### src/rtl/activation_pkg.sv
// Shared mode encodings, PLAN segment constants and the stage payload type
// for the piecewise-linear activation unit.
package activation_pkg;

  // Wide enough for DATA_WIDTH+1 bit sums for any DATA_WIDTH up to 30.
  localparam int ACT_PAYLOAD_W = 32;

  typedef enum logic [1:0] {
    ACT_SIGMOID = 2'd0,
    ACT_HARD    = 2'd1,
    ACT_TANH    = 2'd2,
    ACT_RELU    = 2'd3
  } act_mode_e;

  typedef enum logic [1:0] {
    SEG_LO,
    SEG_MID,
    SEG_HI,
    SEG_SAT
  } plan_seg_e;

  typedef struct packed {
    logic                            valid;
    act_mode_e                       mode;
    logic                            sign;
    logic signed [ACT_PAYLOAD_W-1:0] data;
  } act_stage_t;

  // Q-format constants; fw is the number of fractional bits (>= 5).
  function automatic int act_one(input int fw);
    return 1 << fw;
  endfunction

  function automatic int act_half(input int fw);
    return 1 << (fw - 1);
  endfunction

  function automatic int act_two(input int fw);
    return 2 << fw;
  endfunction

  function automatic int act_off_mid(input int fw);
    return 5 << (fw - 3);
  endfunction

  function automatic int act_off_hi(input int fw);
    return 27 << (fw - 5);
  endfunction

  function automatic int act_bp_hi(input int fw);
    return 19 << (fw - 3);
  endfunction

  function automatic int act_bp_sat(input int fw);
    return 5 << fw;
  endfunction

endpackage

### src/rtl/activation_pwl_plan_segment.sv
// PLAN sigmoid core for a non-negative magnitude: picks the segment and
// evaluates it with a shift and a constant add.
module plan_segment
  import activation_pkg::*;
#(
  parameter int DATA_WIDTH  = 16,
  parameter int FRACT_WIDTH = 8
) (
  input  logic [DATA_WIDTH-1:0] a,
  output logic [DATA_WIDTH:0]   y
);

  localparam logic [DATA_WIDTH-1:0] BP_MID = DATA_WIDTH'(act_one(FRACT_WIDTH));
  localparam logic [DATA_WIDTH-1:0] BP_HI  = DATA_WIDTH'(act_bp_hi(FRACT_WIDTH));
  localparam logic [DATA_WIDTH-1:0] BP_SAT = DATA_WIDTH'(act_bp_sat(FRACT_WIDTH));

  localparam logic [DATA_WIDTH:0] OFF_LO  = (DATA_WIDTH+1)'(act_half(FRACT_WIDTH));
  localparam logic [DATA_WIDTH:0] OFF_MID = (DATA_WIDTH+1)'(act_off_mid(FRACT_WIDTH));
  localparam logic [DATA_WIDTH:0] OFF_HI  = (DATA_WIDTH+1)'(act_off_hi(FRACT_WIDTH));
  localparam logic [DATA_WIDTH:0] Y_ONE   = (DATA_WIDTH+1)'(act_one(FRACT_WIDTH));

  plan_seg_e           seg;
  logic [DATA_WIDTH:0] a_ext;

  assign a_ext = {1'b0, a};

  // Lower bound of every segment is inclusive.
  always_comb begin
    seg = SEG_LO;
    if (a >= BP_SAT)      seg = SEG_SAT;
    else if (a >= BP_HI)  seg = SEG_HI;
    else if (a >= BP_MID) seg = SEG_MID;
  end

  always_comb begin
    y = Y_ONE;
    case (seg)
      SEG_LO:  y = (a_ext >> 2) + OFF_LO;
      SEG_MID: y = (a_ext >> 3) + OFF_MID;
      SEG_HI:  y = (a_ext >> 5) + OFF_HI;
      default: y = Y_ONE;
    endcase
  end

endmodule

### src/rtl/activation_pwl.sv
// Three-stage valid/ready activation unit: sigmoid (PLAN), hard sigmoid, ReLU
// and, when ACTIVATION_TANH_EN is defined, tanh; otherwise mode 2 is sigmoid.
module activation_pwl
  import activation_pkg::*;
#(
  parameter int DATA_WIDTH  = 16,
  parameter int FRACT_WIDTH = 8
) (
  input  logic                  clk,
  input  logic                  reset,
  input  logic                  in_valid,
  output logic                  in_ready,
  input  logic [DATA_WIDTH-1:0] in_data,
  input  logic [1:0]            in_mode,
  output logic                  out_valid,
  input  logic                  out_ready,
  output logic [DATA_WIDTH-1:0] out_data
);

  typedef logic signed [ACT_PAYLOAD_W-1:0] wide_t;

  localparam wide_t ONE  = wide_t'(act_one(FRACT_WIDTH));
  localparam wide_t TWO  = wide_t'(act_two(FRACT_WIDTH));
  localparam wide_t DMAX = wide_t'((1 << (DATA_WIDTH - 1)) - 1);

  localparam logic [DATA_WIDTH-1:0] A_MAX  = DATA_WIDTH'((1 << (DATA_WIDTH - 1)) - 1);
  localparam logic [DATA_WIDTH-1:0] ONE_DW = DATA_WIDTH'(act_one(FRACT_WIDTH));
`ifdef ACTIVATION_TANH_EN
  localparam wide_t                 DMIN       = -DMAX - 1;
  localparam logic [DATA_WIDTH-1:0] NEG_ONE_DW = DATA_WIDTH'(-act_one(FRACT_WIDTH));
`endif

  act_stage_t            s1, s2;
  logic                  s1_load, s2_load, s3_load;
  wide_t                 xs, mag, s2_res, fold;
  logic [DATA_WIDTH-1:0] a, s3_res;
  logic [DATA_WIDTH:0]   plan_y;

  // A stage loads when it is empty or its content moves on this edge.
  assign s3_load  = !out_valid || out_ready;
  assign s2_load  = !s2.valid || s3_load;
  assign s1_load  = !s1.valid || s2_load;
  assign in_ready = s1_load;

  // Magnitude for the PLAN core; the most-negative input saturates.
  always_comb begin
    xs = s1.data;
`ifdef ACTIVATION_TANH_EN
    if (s1.mode == ACT_TANH) begin
      xs = s1.data <<< 1;
      if (xs > DMAX)      xs = DMAX;
      else if (xs < DMIN) xs = DMIN;
    end
`endif
    mag = s1.sign ? -xs : xs;
    a   = (mag > DMAX) ? A_MAX : mag[DATA_WIDTH-1:0];
  end

  plan_segment #(
    .DATA_WIDTH  (DATA_WIDTH),
    .FRACT_WIDTH (FRACT_WIDTH)
  ) u_plan_segment (
    .a (a),
    .y (plan_y)
  );

  always_comb begin
    s2_res = wide_t'(plan_y);
    case (s1.mode)
      ACT_HARD: begin
        if (s1.data <= -TWO)     s2_res = '0;
        else if (s1.data >= TWO) s2_res = ONE;
        else                     s2_res = (s1.data + TWO) >>> 2;
      end
      ACT_RELU: s2_res = (s1.data > 0) ? s1.data : '0;
      default:  ;
    endcase
  end

  // Negative-side fold, tanh rescale and final range clamp.
  always_comb begin
    fold = s2.data;
    if (s2.mode != ACT_HARD && s2.mode != ACT_RELU && s2.sign)
      fold = ONE - s2.data;
`ifdef ACTIVATION_TANH_EN
    if (s2.mode == ACT_TANH)
      fold = (fold <<< 1) - ONE;
`endif
    s3_res = fold[DATA_WIDTH-1:0];
    case (s2.mode)
      ACT_RELU: ;
`ifdef ACTIVATION_TANH_EN
      ACT_TANH: begin
        if (fold > ONE)       s3_res = ONE_DW;
        else if (fold < -ONE) s3_res = NEG_ONE_DW;
      end
`endif
      default: begin
        if (fold > ONE)    s3_res = ONE_DW;
        else if (fold < 0) s3_res = '0;
      end
    endcase
  end

  always_ff @(posedge clk or negedge reset) begin
    if (!reset) begin
      s1        <= '0;
      s2        <= '0;
      out_valid <= 1'b0;
      out_data  <= '0;
    end else begin
      if (s1_load) begin
        s1.valid <= in_valid;
        if (in_valid) begin
          s1.mode <= act_mode_e'(in_mode);
          s1.sign <= in_data[DATA_WIDTH-1];
          s1.data <= wide_t'(signed'(in_data));
        end
      end
      if (s2_load) begin
        s2.valid <= s1.valid;
        if (s1.valid) begin
          s2.mode <= s1.mode;
          s2.sign <= s1.sign;
          s2.data <= s2_res;
        end
      end
      if (s3_load) begin
        out_valid <= s2.valid;
        if (s2.valid) out_data <= s3_res;
      end
    end
  end

endmodule

### config.mk
export PLATFORM = ihp-sg13g2
export DESIGN_NAME = activation_pwl
export DESIGN_NICKNAME = d
export VERILOG_FILES = /design/src/rtl/activation_pkg.sv /design/src/rtl/activation_pwl_plan_segment.sv /design/src/rtl/activation_pwl.sv
export SDC_FILE = /design/constraint.sdc
export NUM_CORES = 1
export LEC_CHECK = 0
export BUFFER_PORTS_ARGS = -buffer_cell sg13g2_buf_2
export CORE_MARGIN = 25
export CORE_UTILIZATION = 53
export DETAILED_ROUTE_END_ITERATION = 10
export GPL_TIMING_DRIVEN = 0
export PLACE_DENSITY_LB_ADDON = 0.1
export SLEW_MARGIN = 20
export SYNTH_ARGS = -nofsm -noshare
export SYNTH_HDL_FRONTEND = slang
export SYNTH_SLANG_ARGS = --single-unit
export TNS_END_PERCENT = 1
### constraint.sdc
create_clock -name clk -period 1.5 [get_ports clk]
set_input_delay 0.075 -clock clk [delete_from_list [all_inputs] [get_ports clk]]
set_output_delay 0.075 -clock clk [all_outputs]
set_load 0.02 [all_outputs]
==> impl_metrics.ini, run 1 <==
[clocking]
cts_tree = done
path_clk_slew_ps = 50
cts_made_buffers = 9
clkSinkCount = 55
insertion_delay_ps = 230
clock_path_buffers = 2
cts_root_buf = buf_4
cts-htree-levels = 3

[route]
drc = 0
vias = 3077
vias_per_cell = 6.49
first_pass_iters = 4
routedLengthmetal2_um = 6060
wl_per_cell_um = 25.6
drt-total-wl_um = 12200
drt_iter0_drc = 217
wl_metal4_um = 676
drtAntennaViolNets = 0
dr_wl_metal3_um = 5400

[place]
dpl-instance-area_sq_mm = 0.00638
dpl.cell_count = 436
io_buffers = 39
gp_congestion = 0.499
dpl.hpwl_um = 9410

[sta]
clock.fmax_ghz = 0.609
rsz0062_at_grt = yes
finalSetupTns_ps = -723
fin_crit_ps = 1640
tightest_slew_ps = 305
finalSetupViolations = 7
period_share = 1.10
hold_viol_final = 0
fin_ws_ps = -143
hold_ws_ps = 27.6
relSlewSlack = 0.878
skew_ps = 6.35
slew_viol_final = 0
drv_fanout = 0

[min_path]
hp-class = input pin to register
hp-start = in_data[15]

[floorplanning]
dieArea_sq_mm = 0.0240
core-area_sq_mm = 0.0106
rows = 27
start_util = 0.549
chipWidth_um = 155
die_y_um = 155
num_tap_cells = 0
io_pins = 40

[cells_and_area]
final_nets = 491
final_area_sq_mm = 0.00697
final_cells = 474
final_cell_mix = buf_2, dfrbpq_1, o21ai_1
num_antenna_cells = 0
fin_util = 0.656
final_layout_size_suffix_gt1_frac = 0.196
final_common_cell = buf_2
area_growth_pct = 19.5
n_fill_cell = 556

[global_routing]
grt_max_degree = 9
metal2_usage = 0.177
grt_antenna_before_repair = 0
grt_pass1_vias = 2938
grt-ovfl-total = 0
grt-busiest-layer = Metal2
grt.metal3_usage = 0.106
grtUsagemetal4 = 0.00153
grt_first_pass_wirelength_um = 18800
grt_use_total = 0.0690

[power]
switching_share = 0.254
seqPwrFrac = 0.603
netSwitchingPower_w = 0.00104
power_density_mw_per_mm2 = 588
ir_drop_v = 0.00687
comb_power_share = 0.252
p_leak_nw = 264
p_int_w = 0.00305
clock_power_share = 0.145

[yosys]
ys.flop_type = dfrbpq_1
syn_area_sq_mm = 0.00583
syn_inst = 371
ys_ff_latch = 55
ys_types = 33
postSynthAreaPerCell_sq_um = 15.7
ys_warn_count = 1
synth_nets = 393
seq_area_frac_synth = 0.462

[setup_path]
cp-start-kind = register
crit_arrival_ps = 1750
crit_path_end_kind = register
ff2ff_path_depth = 11
r2r-end = s2[3]$_DFFE_PN0P_
crit_required_ps = 1610
reg2reg_setup_slack_ps = -140
endpoint = s2[3]$_DFFE_PN0P_
regToRegStartpoint = xs[9]$_DFFE_PN0P_
path_class = register to register
path_max_fanout = 8
startpoint = xs[9]$_DFFE_PN0P_

[flow_run]
cap_violations = 0

[run_status]
violations = setup timing
status = complete, but fails checks
==> synth_stat cells (2+ instances only) <==
cell / count / area, sq um
a22oi_1: 8 / 86.8
a21oi_1: 20 / 181
nand2b_1: 14 / 127
a21o_1: 5 / 63.5
or2_1: 4 / 36.3
nor4_1: 4 / 43.5
and3_1: 2 / 25.4
nand2_1: 43 / 312
nand3_1: 19 / 172
o21ai_1: 45 / 408
xnor2_1: 8 / 116
or3_1: 3 / 38.1
inv_1: 22 / 120
nand4_1: 5 / 54.4
buf_1: 16 / 116
nand3b_1: 5 / 63.5
a221oi_1: 10 / 145
nor2b_1: 2 / 18.1
nor3_1: 7 / 63.5
dfrbpq_1: 55 / 2690
nor4_2: 4 / 87.1
xor2_1: 3 / 43.5
nor2_1: 24 / 174
mux2_1: 22 / 399
mux2_2: 2 / 39.9
and2_1: 12 / 109
==> area by class of cell <==
| cell class | instances | area [sq um] | share of cell area |
|---|---|---|---|
| inverter | 22 | 120 | 0.0172 |
| buffer | 18 | 152 | 0.0219 |
| timing repair buffer | 87 | 867 | 0.124 |
| multi-input combinational | 276 | 2950 | 0.424 |
| sequential | 55 | 2700 | 0.387 |
| clock inverter | 1 | 5.44 | 0.000781 |
| clock buffer | 15 | 174 | 0.0250 |
==> worst min path at each step <==
stage / endpoint / slack (ps) / cells past startpoint
3_5_place_dp: s1[35]$_DFFE_PN0P_ / 250 / 2
5_1_grt: xs[1]$_DFFE_PN0P_ / 0.6 / 2
3_3_place_gp: s1[35]$_DFFE_PN0P_ / 240 / 2
2_1_floorplan: out_data[0]$_DFFE_PN0P_ / 170 / 0
6_report: s1[32]$_DFFE_PN0P_ / 30 / 2
4_1_cts: xs[5]$_DFFE_PN0P_ / 5 / 2
==> worst max-delay path, cell delays in order (launching register included) <==
cell	delay, ps
dfrbpq_1	190
buf_8	80
buf_16	80
nor4_2	180
nand3b_1	120
a221oi_1	230
a22oi_1	170
buf_1	110
nor4_2	90
buf_2	140
o21ai_1	70
nand3b_1	60
==> through the flow <==
step	total power, W	worst slack (ps)
finish	0.00410	-143
global route	0.00432	-216
CTS	0.00406	-60.8
detailed placement	0.00343	-560
global placement	0.00336	-488
floorplan	0.00309	-59.6
==> routing by layer <==
layer | vias up | share of wire
Metal2 | 1424 | 0.50
Metal1 | 1548 | -
Metal4 | 4 | 0.056
Metal3 | 101 | 0.44
Metal5 | - | 0.0012
==> cell families (layout without fill, tap and decap cells) <==
family          after synthesis  count (layout)  share of synthesized area
flops                        55              55                      0.462
simple gates                153             153                      0.239
mux                          24              24                     0.0753
xor+xnor                     11              11                     0.0274
buf+inv                      40             143                     0.0445
compound gates               88              88                      0.152
==> flip-flops by register name (all words and copies together), names as in the netlist <==
register   cells
s2            19
out_data      16
xs            15
s1             4
out_valid      1
==> what timing repair did <==
item                       in CTS  in global routing
pin swaps                      14                 20
resized for setup              22                 15
hold endpoints to repair        1                  7
setup buffers                   9                  5
setup endpoints to repair      31                 26
hold buffers                    1                  7
==> power groups by stage <==
stage                     Combinational, W  Sequential, W  Clock [W]
after floorplan                   0.000572        0.00252          0
after global placement            0.000877        0.00248          0
after detailed placement          0.000930        0.00250          0
after CTS                         0.000977        0.00247   0.000616
after global routing               0.00114        0.00250   0.000676
final                              0.00103        0.00247   0.000595
Power figures use the tool's default switching activity.
==> run 2: changes to the inputs <==
Settings changed: CORE_MARGIN 25 to 22, CORE_UTILIZATION 53 to 55, SYNTH_HIERARCHICAL from default to 1.
Clock period 1.5 ns to 2 ns, I/O delays scaled along.
==> impl_metrics.ini, run 2 <==
[yosys]
postSynthAreaPerCell_sq_um = 14.9
ys_warn_count = 4
syn_inst = 415
syn_area_sq_mm = 0.00619

[power]
power_density_mw_per_mm2 = 455
power.total_w = 0.00353
ir_drop_v = 0.00644
p_leak_nw = 238

[global_routing]
grt_antenna_before_repair = 0
grt_max_degree = 17
grt_use_total = 0.0782
grt-ovfl-total = 0
grt_pass1_vias = 3167
grt_first_pass_wirelength_um = 19700

[route]
drt-total-wl_um = 12800
drt_iter0_drc = 218
drc = 0
wl_per_cell_um = 23.0
vias = 3420
first_pass_iters = 4
vias_per_cell = 6.15
drtAntennaViolNets = 0

[setup_path]
crit_slowest_cell = or4_2
worstSetupPathDepth = 12
crit_required_ps = 2200
path_class = register to register
regToRegStartpoint = xs[2]$_DFFE_PN0P_
crit_arrival_ps = 2190
cp_common_cell = o21ai_1
ff2ff_path_depth = 12
critPathMaxStageDelay_ps = 270
r2r-end = s2[1]$_DFFE_PN0P_
path_cells = or4_2 > nand3b_1 > or2_1 > nand2b_1 > o21ai_1 > a22oi_1 > nor4_2 > nand2_2 > nor2_2 > a21o_1 > a221oi_1 > o21ai_1
startpoint = xs[2]$_DFFE_PN0P_
endpoint = s2[1]$_DFFE_PN0P_
crit_path_end_kind = register
crit_family = simple AND/OR/NAND/NOR gates
cp-start-kind = register
path_max_fanout = 7
critical_path_buf_inv_count = 0
reg2reg_setup_slack_ps = 20

[clocking]
cts_root_buf = buf_4
cts_made_buffers = 17
cts_tree = done
clock_path_buffers = 2
path_clk_slew_ps = 30
cts-htree-levels = 4
clkSinkCount = 57
insertion_delay_ps = 330

[cells_and_area]
final_common_cell = buf_1
n_fill_cell = 509
final_cell_mix = buf_1, o21ai_1, nand2_1
final_layout_size_suffix_gt1_frac = 0.147
largest_reg_flops = 21
final_area_sq_mm = 0.00776
final_cells = 556
top_register = s2
final_nets = 573
area_growth_pct = 25.2
num_antenna_cells = 0

[sta]
slew_viol_final = 0
fin_crit_ps = 1980
fin_ws_ps = 16.2
rsz0062_at_grt = yes
hold_viol_final = 0
tightest_slew_ps = 337
period_share = 0.992
clock.fmax_ghz = 0.504
skew_ps = 6.10
finalSetupViolations = 0
drv_fanout = 1
relSlewSlack = 0.866
hold_ws_ps = 123

[min_path]
hp-class = input pin to asynchronous set/reset pin

[floorplanning]
start_util = 0.575
core-area_sq_mm = 0.0108
die_y_um = 150
dieArea_sq_mm = 0.0225
chipWidth_um = 150
rows = 27
num_tap_cells = 0
io_pins = 40

[place]
dpl.cell_count = 488
dpl.hpwl_um = 9370
pre_cts_ws_ps = -131
io_buffers = 39
gp_congestion = 0.473
dpl-instance-area_sq_mm = 0.00679

[flow_run]
cap_violations = 0

[run_status]
status = complete, but fails checks
violations = fanout limit
run 2: changes by cell type in the layout (fill, tap and decap cells not counted), sizes merged, moves of 3 or more:
cell / before / now
nor2b: 2 / 5
a221oi: 10 / 7
dlygate4sd3: 8 / 20
inv: 23 / 27
tielo: 0 / 9
buf: 112 / 135
nor3: 7 / 10
o21ai: 45 / 65
a22oi: 8 / 13
nand2: 43 / 65
mux2: 24 / 16
and2: 12 / 19
nand3: 19 / 9
run 2: worst register-to-register path: stages, from the launching register on:
cell	delay, ps
dfrbpq_2	200
or4_2	270
nand3b_1	140
or2_1	140
nand2b_1	100
o21ai_1	100
a22oi_1	100
nor4_2	230
nand2_2	170
nor2_2	80
a21o_1	120
a221oi_1	90
o21ai_1	110
run 2: through the flow:
step / util / setup TNS, ps
6_report: 0.720 / 0
5_1_grt: 0.720 / -821
4_1_cts: 0.709 / -9.71
3_5_place_dp: 0.630 / -643
3_3_place_gp: 0.612 / -149
2_1_floorplan: - / 0
run 2: repair_timing:
item,in CTS,in global routing
pin swaps,7,14
hold buffers,20,0
resized for setup,4,5
hold endpoints to repair,21,0
endpoints found under the setup margin,9,9
setup buffers,9,15
gates cloned,0,0
run 2: cell type report:
class                           count  area (sq um)  area share
Inverter                           20           111      0.0143
Timing Repair Buffer              110          1050       0.135
Clock inverter                      7          38.1     0.00491
Sequential cell                    57          2800       0.361
Clock buffer                       17           392      0.0505
Tie cell                            9          65.3     0.00842
Multi-Input combinational cell    308          3060       0.395
Buffer                             28           240      0.0309
run 2: metal layers:
layer | vias up | routed length [um] | GRT usage
Metal3 | 120 | 5160 | 0.113
Metal1 | 1748 | - | -
Metal5 | - | 0 | 0
Metal4 | 0 | 606 | 0
Metal2 | 1552 | 7010 | 0.212
run 2: power by group:
group | internal [W] | switching (W)
sequential | 0.00174 | 0.000108
clock | 0.000612 | 0.000347
combinational | 0.000317 | 0.000403
run 2: worst min path at each step:
stage / slack, ps / endpoint / startpoint
5_1_grt: 120 / xs[9]$_DFFE_PN0P_ / reset
4_1_cts: 120 / xs[9]$_DFFE_PN0P_ / reset
6_report: 120 / xs[9]$_DFFE_PN0P_ / reset
3_5_place_dp: 260 / xs[12]$_DFFE_PN0P_ / in_data[12]
3_3_place_gp: 260 / xs[10]$_DFFE_PN0P_ / in_data[10]
2_1_floorplan: 200 / out_data[0]$_DFFE_PN0P_ / reset
==> run 3: changes to the inputs <==
Settings changed: CORE_MARGIN 22 to 24.
==> impl_metrics.ini, run 3 (synthesis gave the netlist of run 2 again) <==
[route]
drc = 0
drtAntennaViolNets = 0
vias_per_cell = 6.03
vias = 3304
wl_per_cell_um = 22.2
drt_iter0_drc = 272
first_pass_iters = 4
drt-total-wl_um = 12100

[clocking]
path_clk_slew_ps = 30
insertion_delay_ps = 330
clock_path_buffers = 2
clkSinkCount = 57
cts_tree = done
cts_root_buf = buf_4
cts-htree-levels = 4
cts_made_buffers = 17

[cells_and_area]
final_layout_size_suffix_gt1_frac = 0.153
final_common_cell = buf_1
final_area_sq_mm = 0.00771
top_register = s2
final_cell_mix = buf_1, o21ai_1, nand2_1
final_nets = 565
largest_reg_flops = 21
num_antenna_cells = 0
area_growth_pct = 24.5

[floorplanning]
core-area_sq_mm = 0.0108
die_y_um = 154
chipWidth_um = 154
io_pins = 40
rows = 27
num_tap_cells = 0
start_util = 0.572
dieArea_sq_mm = 0.0238

[setup_path]
crit_required_ps = 2200
path_class = register to register
reg2reg_setup_slack_ps = 10
crit_path_end_kind = register
crit_slowest_cell = or4_2
path_cells = or4_2 > nand2b_2 > nor2_2 > and2_1 > buf_4 > nor2_1 > nor2_1 > nand2_2 > a21o_1 > a21o_1 > a21oi_1 > a221oi_1 > o21ai_1
r2r-end = s2[0]$_DFFE_PN0P_
critPathMaxStageDelay_ps = 280
crit_arrival_ps = 2190
cp-start-kind = register
ff2ff_path_depth = 13
regToRegStartpoint = xs[2]$_DFFE_PN0P_
path_max_fanout = 7

[global_routing]
metal2_usage = 0.190
grt_pass1_vias = 3262
grt_antenna_before_repair = 0
grt_use_total = 0.0726
grtUsagemetal4 = 0.00192
grt_max_degree = 17
grt_first_pass_wirelength_um = 20000
grt-busiest-layer = Metal2
grt.metal3_usage = 0.108
grt-ovfl-total = 0

[power]
ir_drop_v = 0.00407
netSwitchingPower_w = 0.000841
power_density_mw_per_mm2 = 455
comb_power_share = 0.202
p_leak_nw = 245
power.total_w = 0.00351
p_int_w = 0.00267
switching_share = 0.240
seqPwrFrac = 0.528
clock_power_share = 0.270

[sta]
hold_ws_ps = 173
period_share = 0.995
clock.fmax_ghz = 0.503
rsz0062_at_grt = yes
slew_viol_final = 0
fin_crit_ps = 1990
tightest_slew_ps = 317
hold_viol_final = 0
skew_ps = 3.78
finalSetupTns_ps = 0
drv_fanout = 1
finalSetupViolations = 0
relSlewSlack = 0.874

[run_status]
status = complete, but fails checks
violations = fanout limit

[flow_run]
cap_violations = 0

[place]
dpl.hpwl_um = 9220
gp_congestion = 0.491
io_buffers = 39
dpl-instance-area_sq_mm = 0.00679

[min_path]
hp-class = input pin to asynchronous set/reset pin
run 3: layout make-up:
cell class	count	area (sq um)
repair buffers	102	994
clock inverters	7	38.1
plain buffers	28	245
multi-input cells	308	3070
clock buffers	17	392
inverters	20	111
tie cells	9	65.3
flip-flops and latches	57	2800
fillers	512	3110
run 3: worst max-delay path by stage:
stage / startpoint / endpoint / slack [ps]
after global placement: xs[2]$_DFFE_PN0P_ / s2[0]$_DFFE_PN0P_ / -50
after floorplan: xs[2]$_DFFE_PN0P_ / s2[0]$_DFFE_PN0P_ / 200
after detailed placement: xs[4]$_DFFE_PN0P_ / s2[2]$_DFFE_PN0P_ / -80
after global routing: xs[2]$_DFFE_PN0P_ / s2[2]$_DFFE_PN0P_ / -140
after CTS: xs[2]$_DFFE_PN0P_ / s2[0]$_DFFE_PN0P_ / 2
final: xs[2]$_DFFE_PN0P_ / s2[0]$_DFFE_PN0P_ / 10
run 3: critical path: cells and delay by family, from the launching register on:
family | cells | cell delay (ps)
and+or+nand+nor | 7 | 950
AOI/OAI and AO/OA | 5 | 610
buffers and inverters | 1 | 100
DFF | 1 | 210
run 3: routing by layer:
metal,routed length (um),vias to the layer above
Metal3,5060,94
Metal5,0,-
Metal1,-,1733
Metal2,6530,1477
Metal4,552,0
run 3: power by group through the flow:
stage	clock network, W	registers, W	logic, W
finish	0.000949	0.00185	0.000708
global route	0.00103	0.00188	0.000784
CTS	0.000967	0.00185	0.000699
detailed placement	0	0.00186	0.000660
global placement	0	0.00186	0.000612
floorplan	0	0.00185	0.000454
run 3: repair_timing:
item / in CTS / in global routing
resized for setup: 4 / 8
setup buffers: 8 / 8
endpoints found under the hold margin: 21 / 0
endpoints found under the setup margin: 9 / 9
pin swaps: 7 / 11
hold buffers: 20 / 0
run 3: metrics by stage:
step                      std cells   util  setup WS, ps
after CTS                       540  0.705          1.52
after detailed placement        488  0.628         -84.1
final                           548  0.712          10.6
after global placement          461  0.610         -48.9
after floorplan                 422      -           197
after global routing            548  0.712          -136
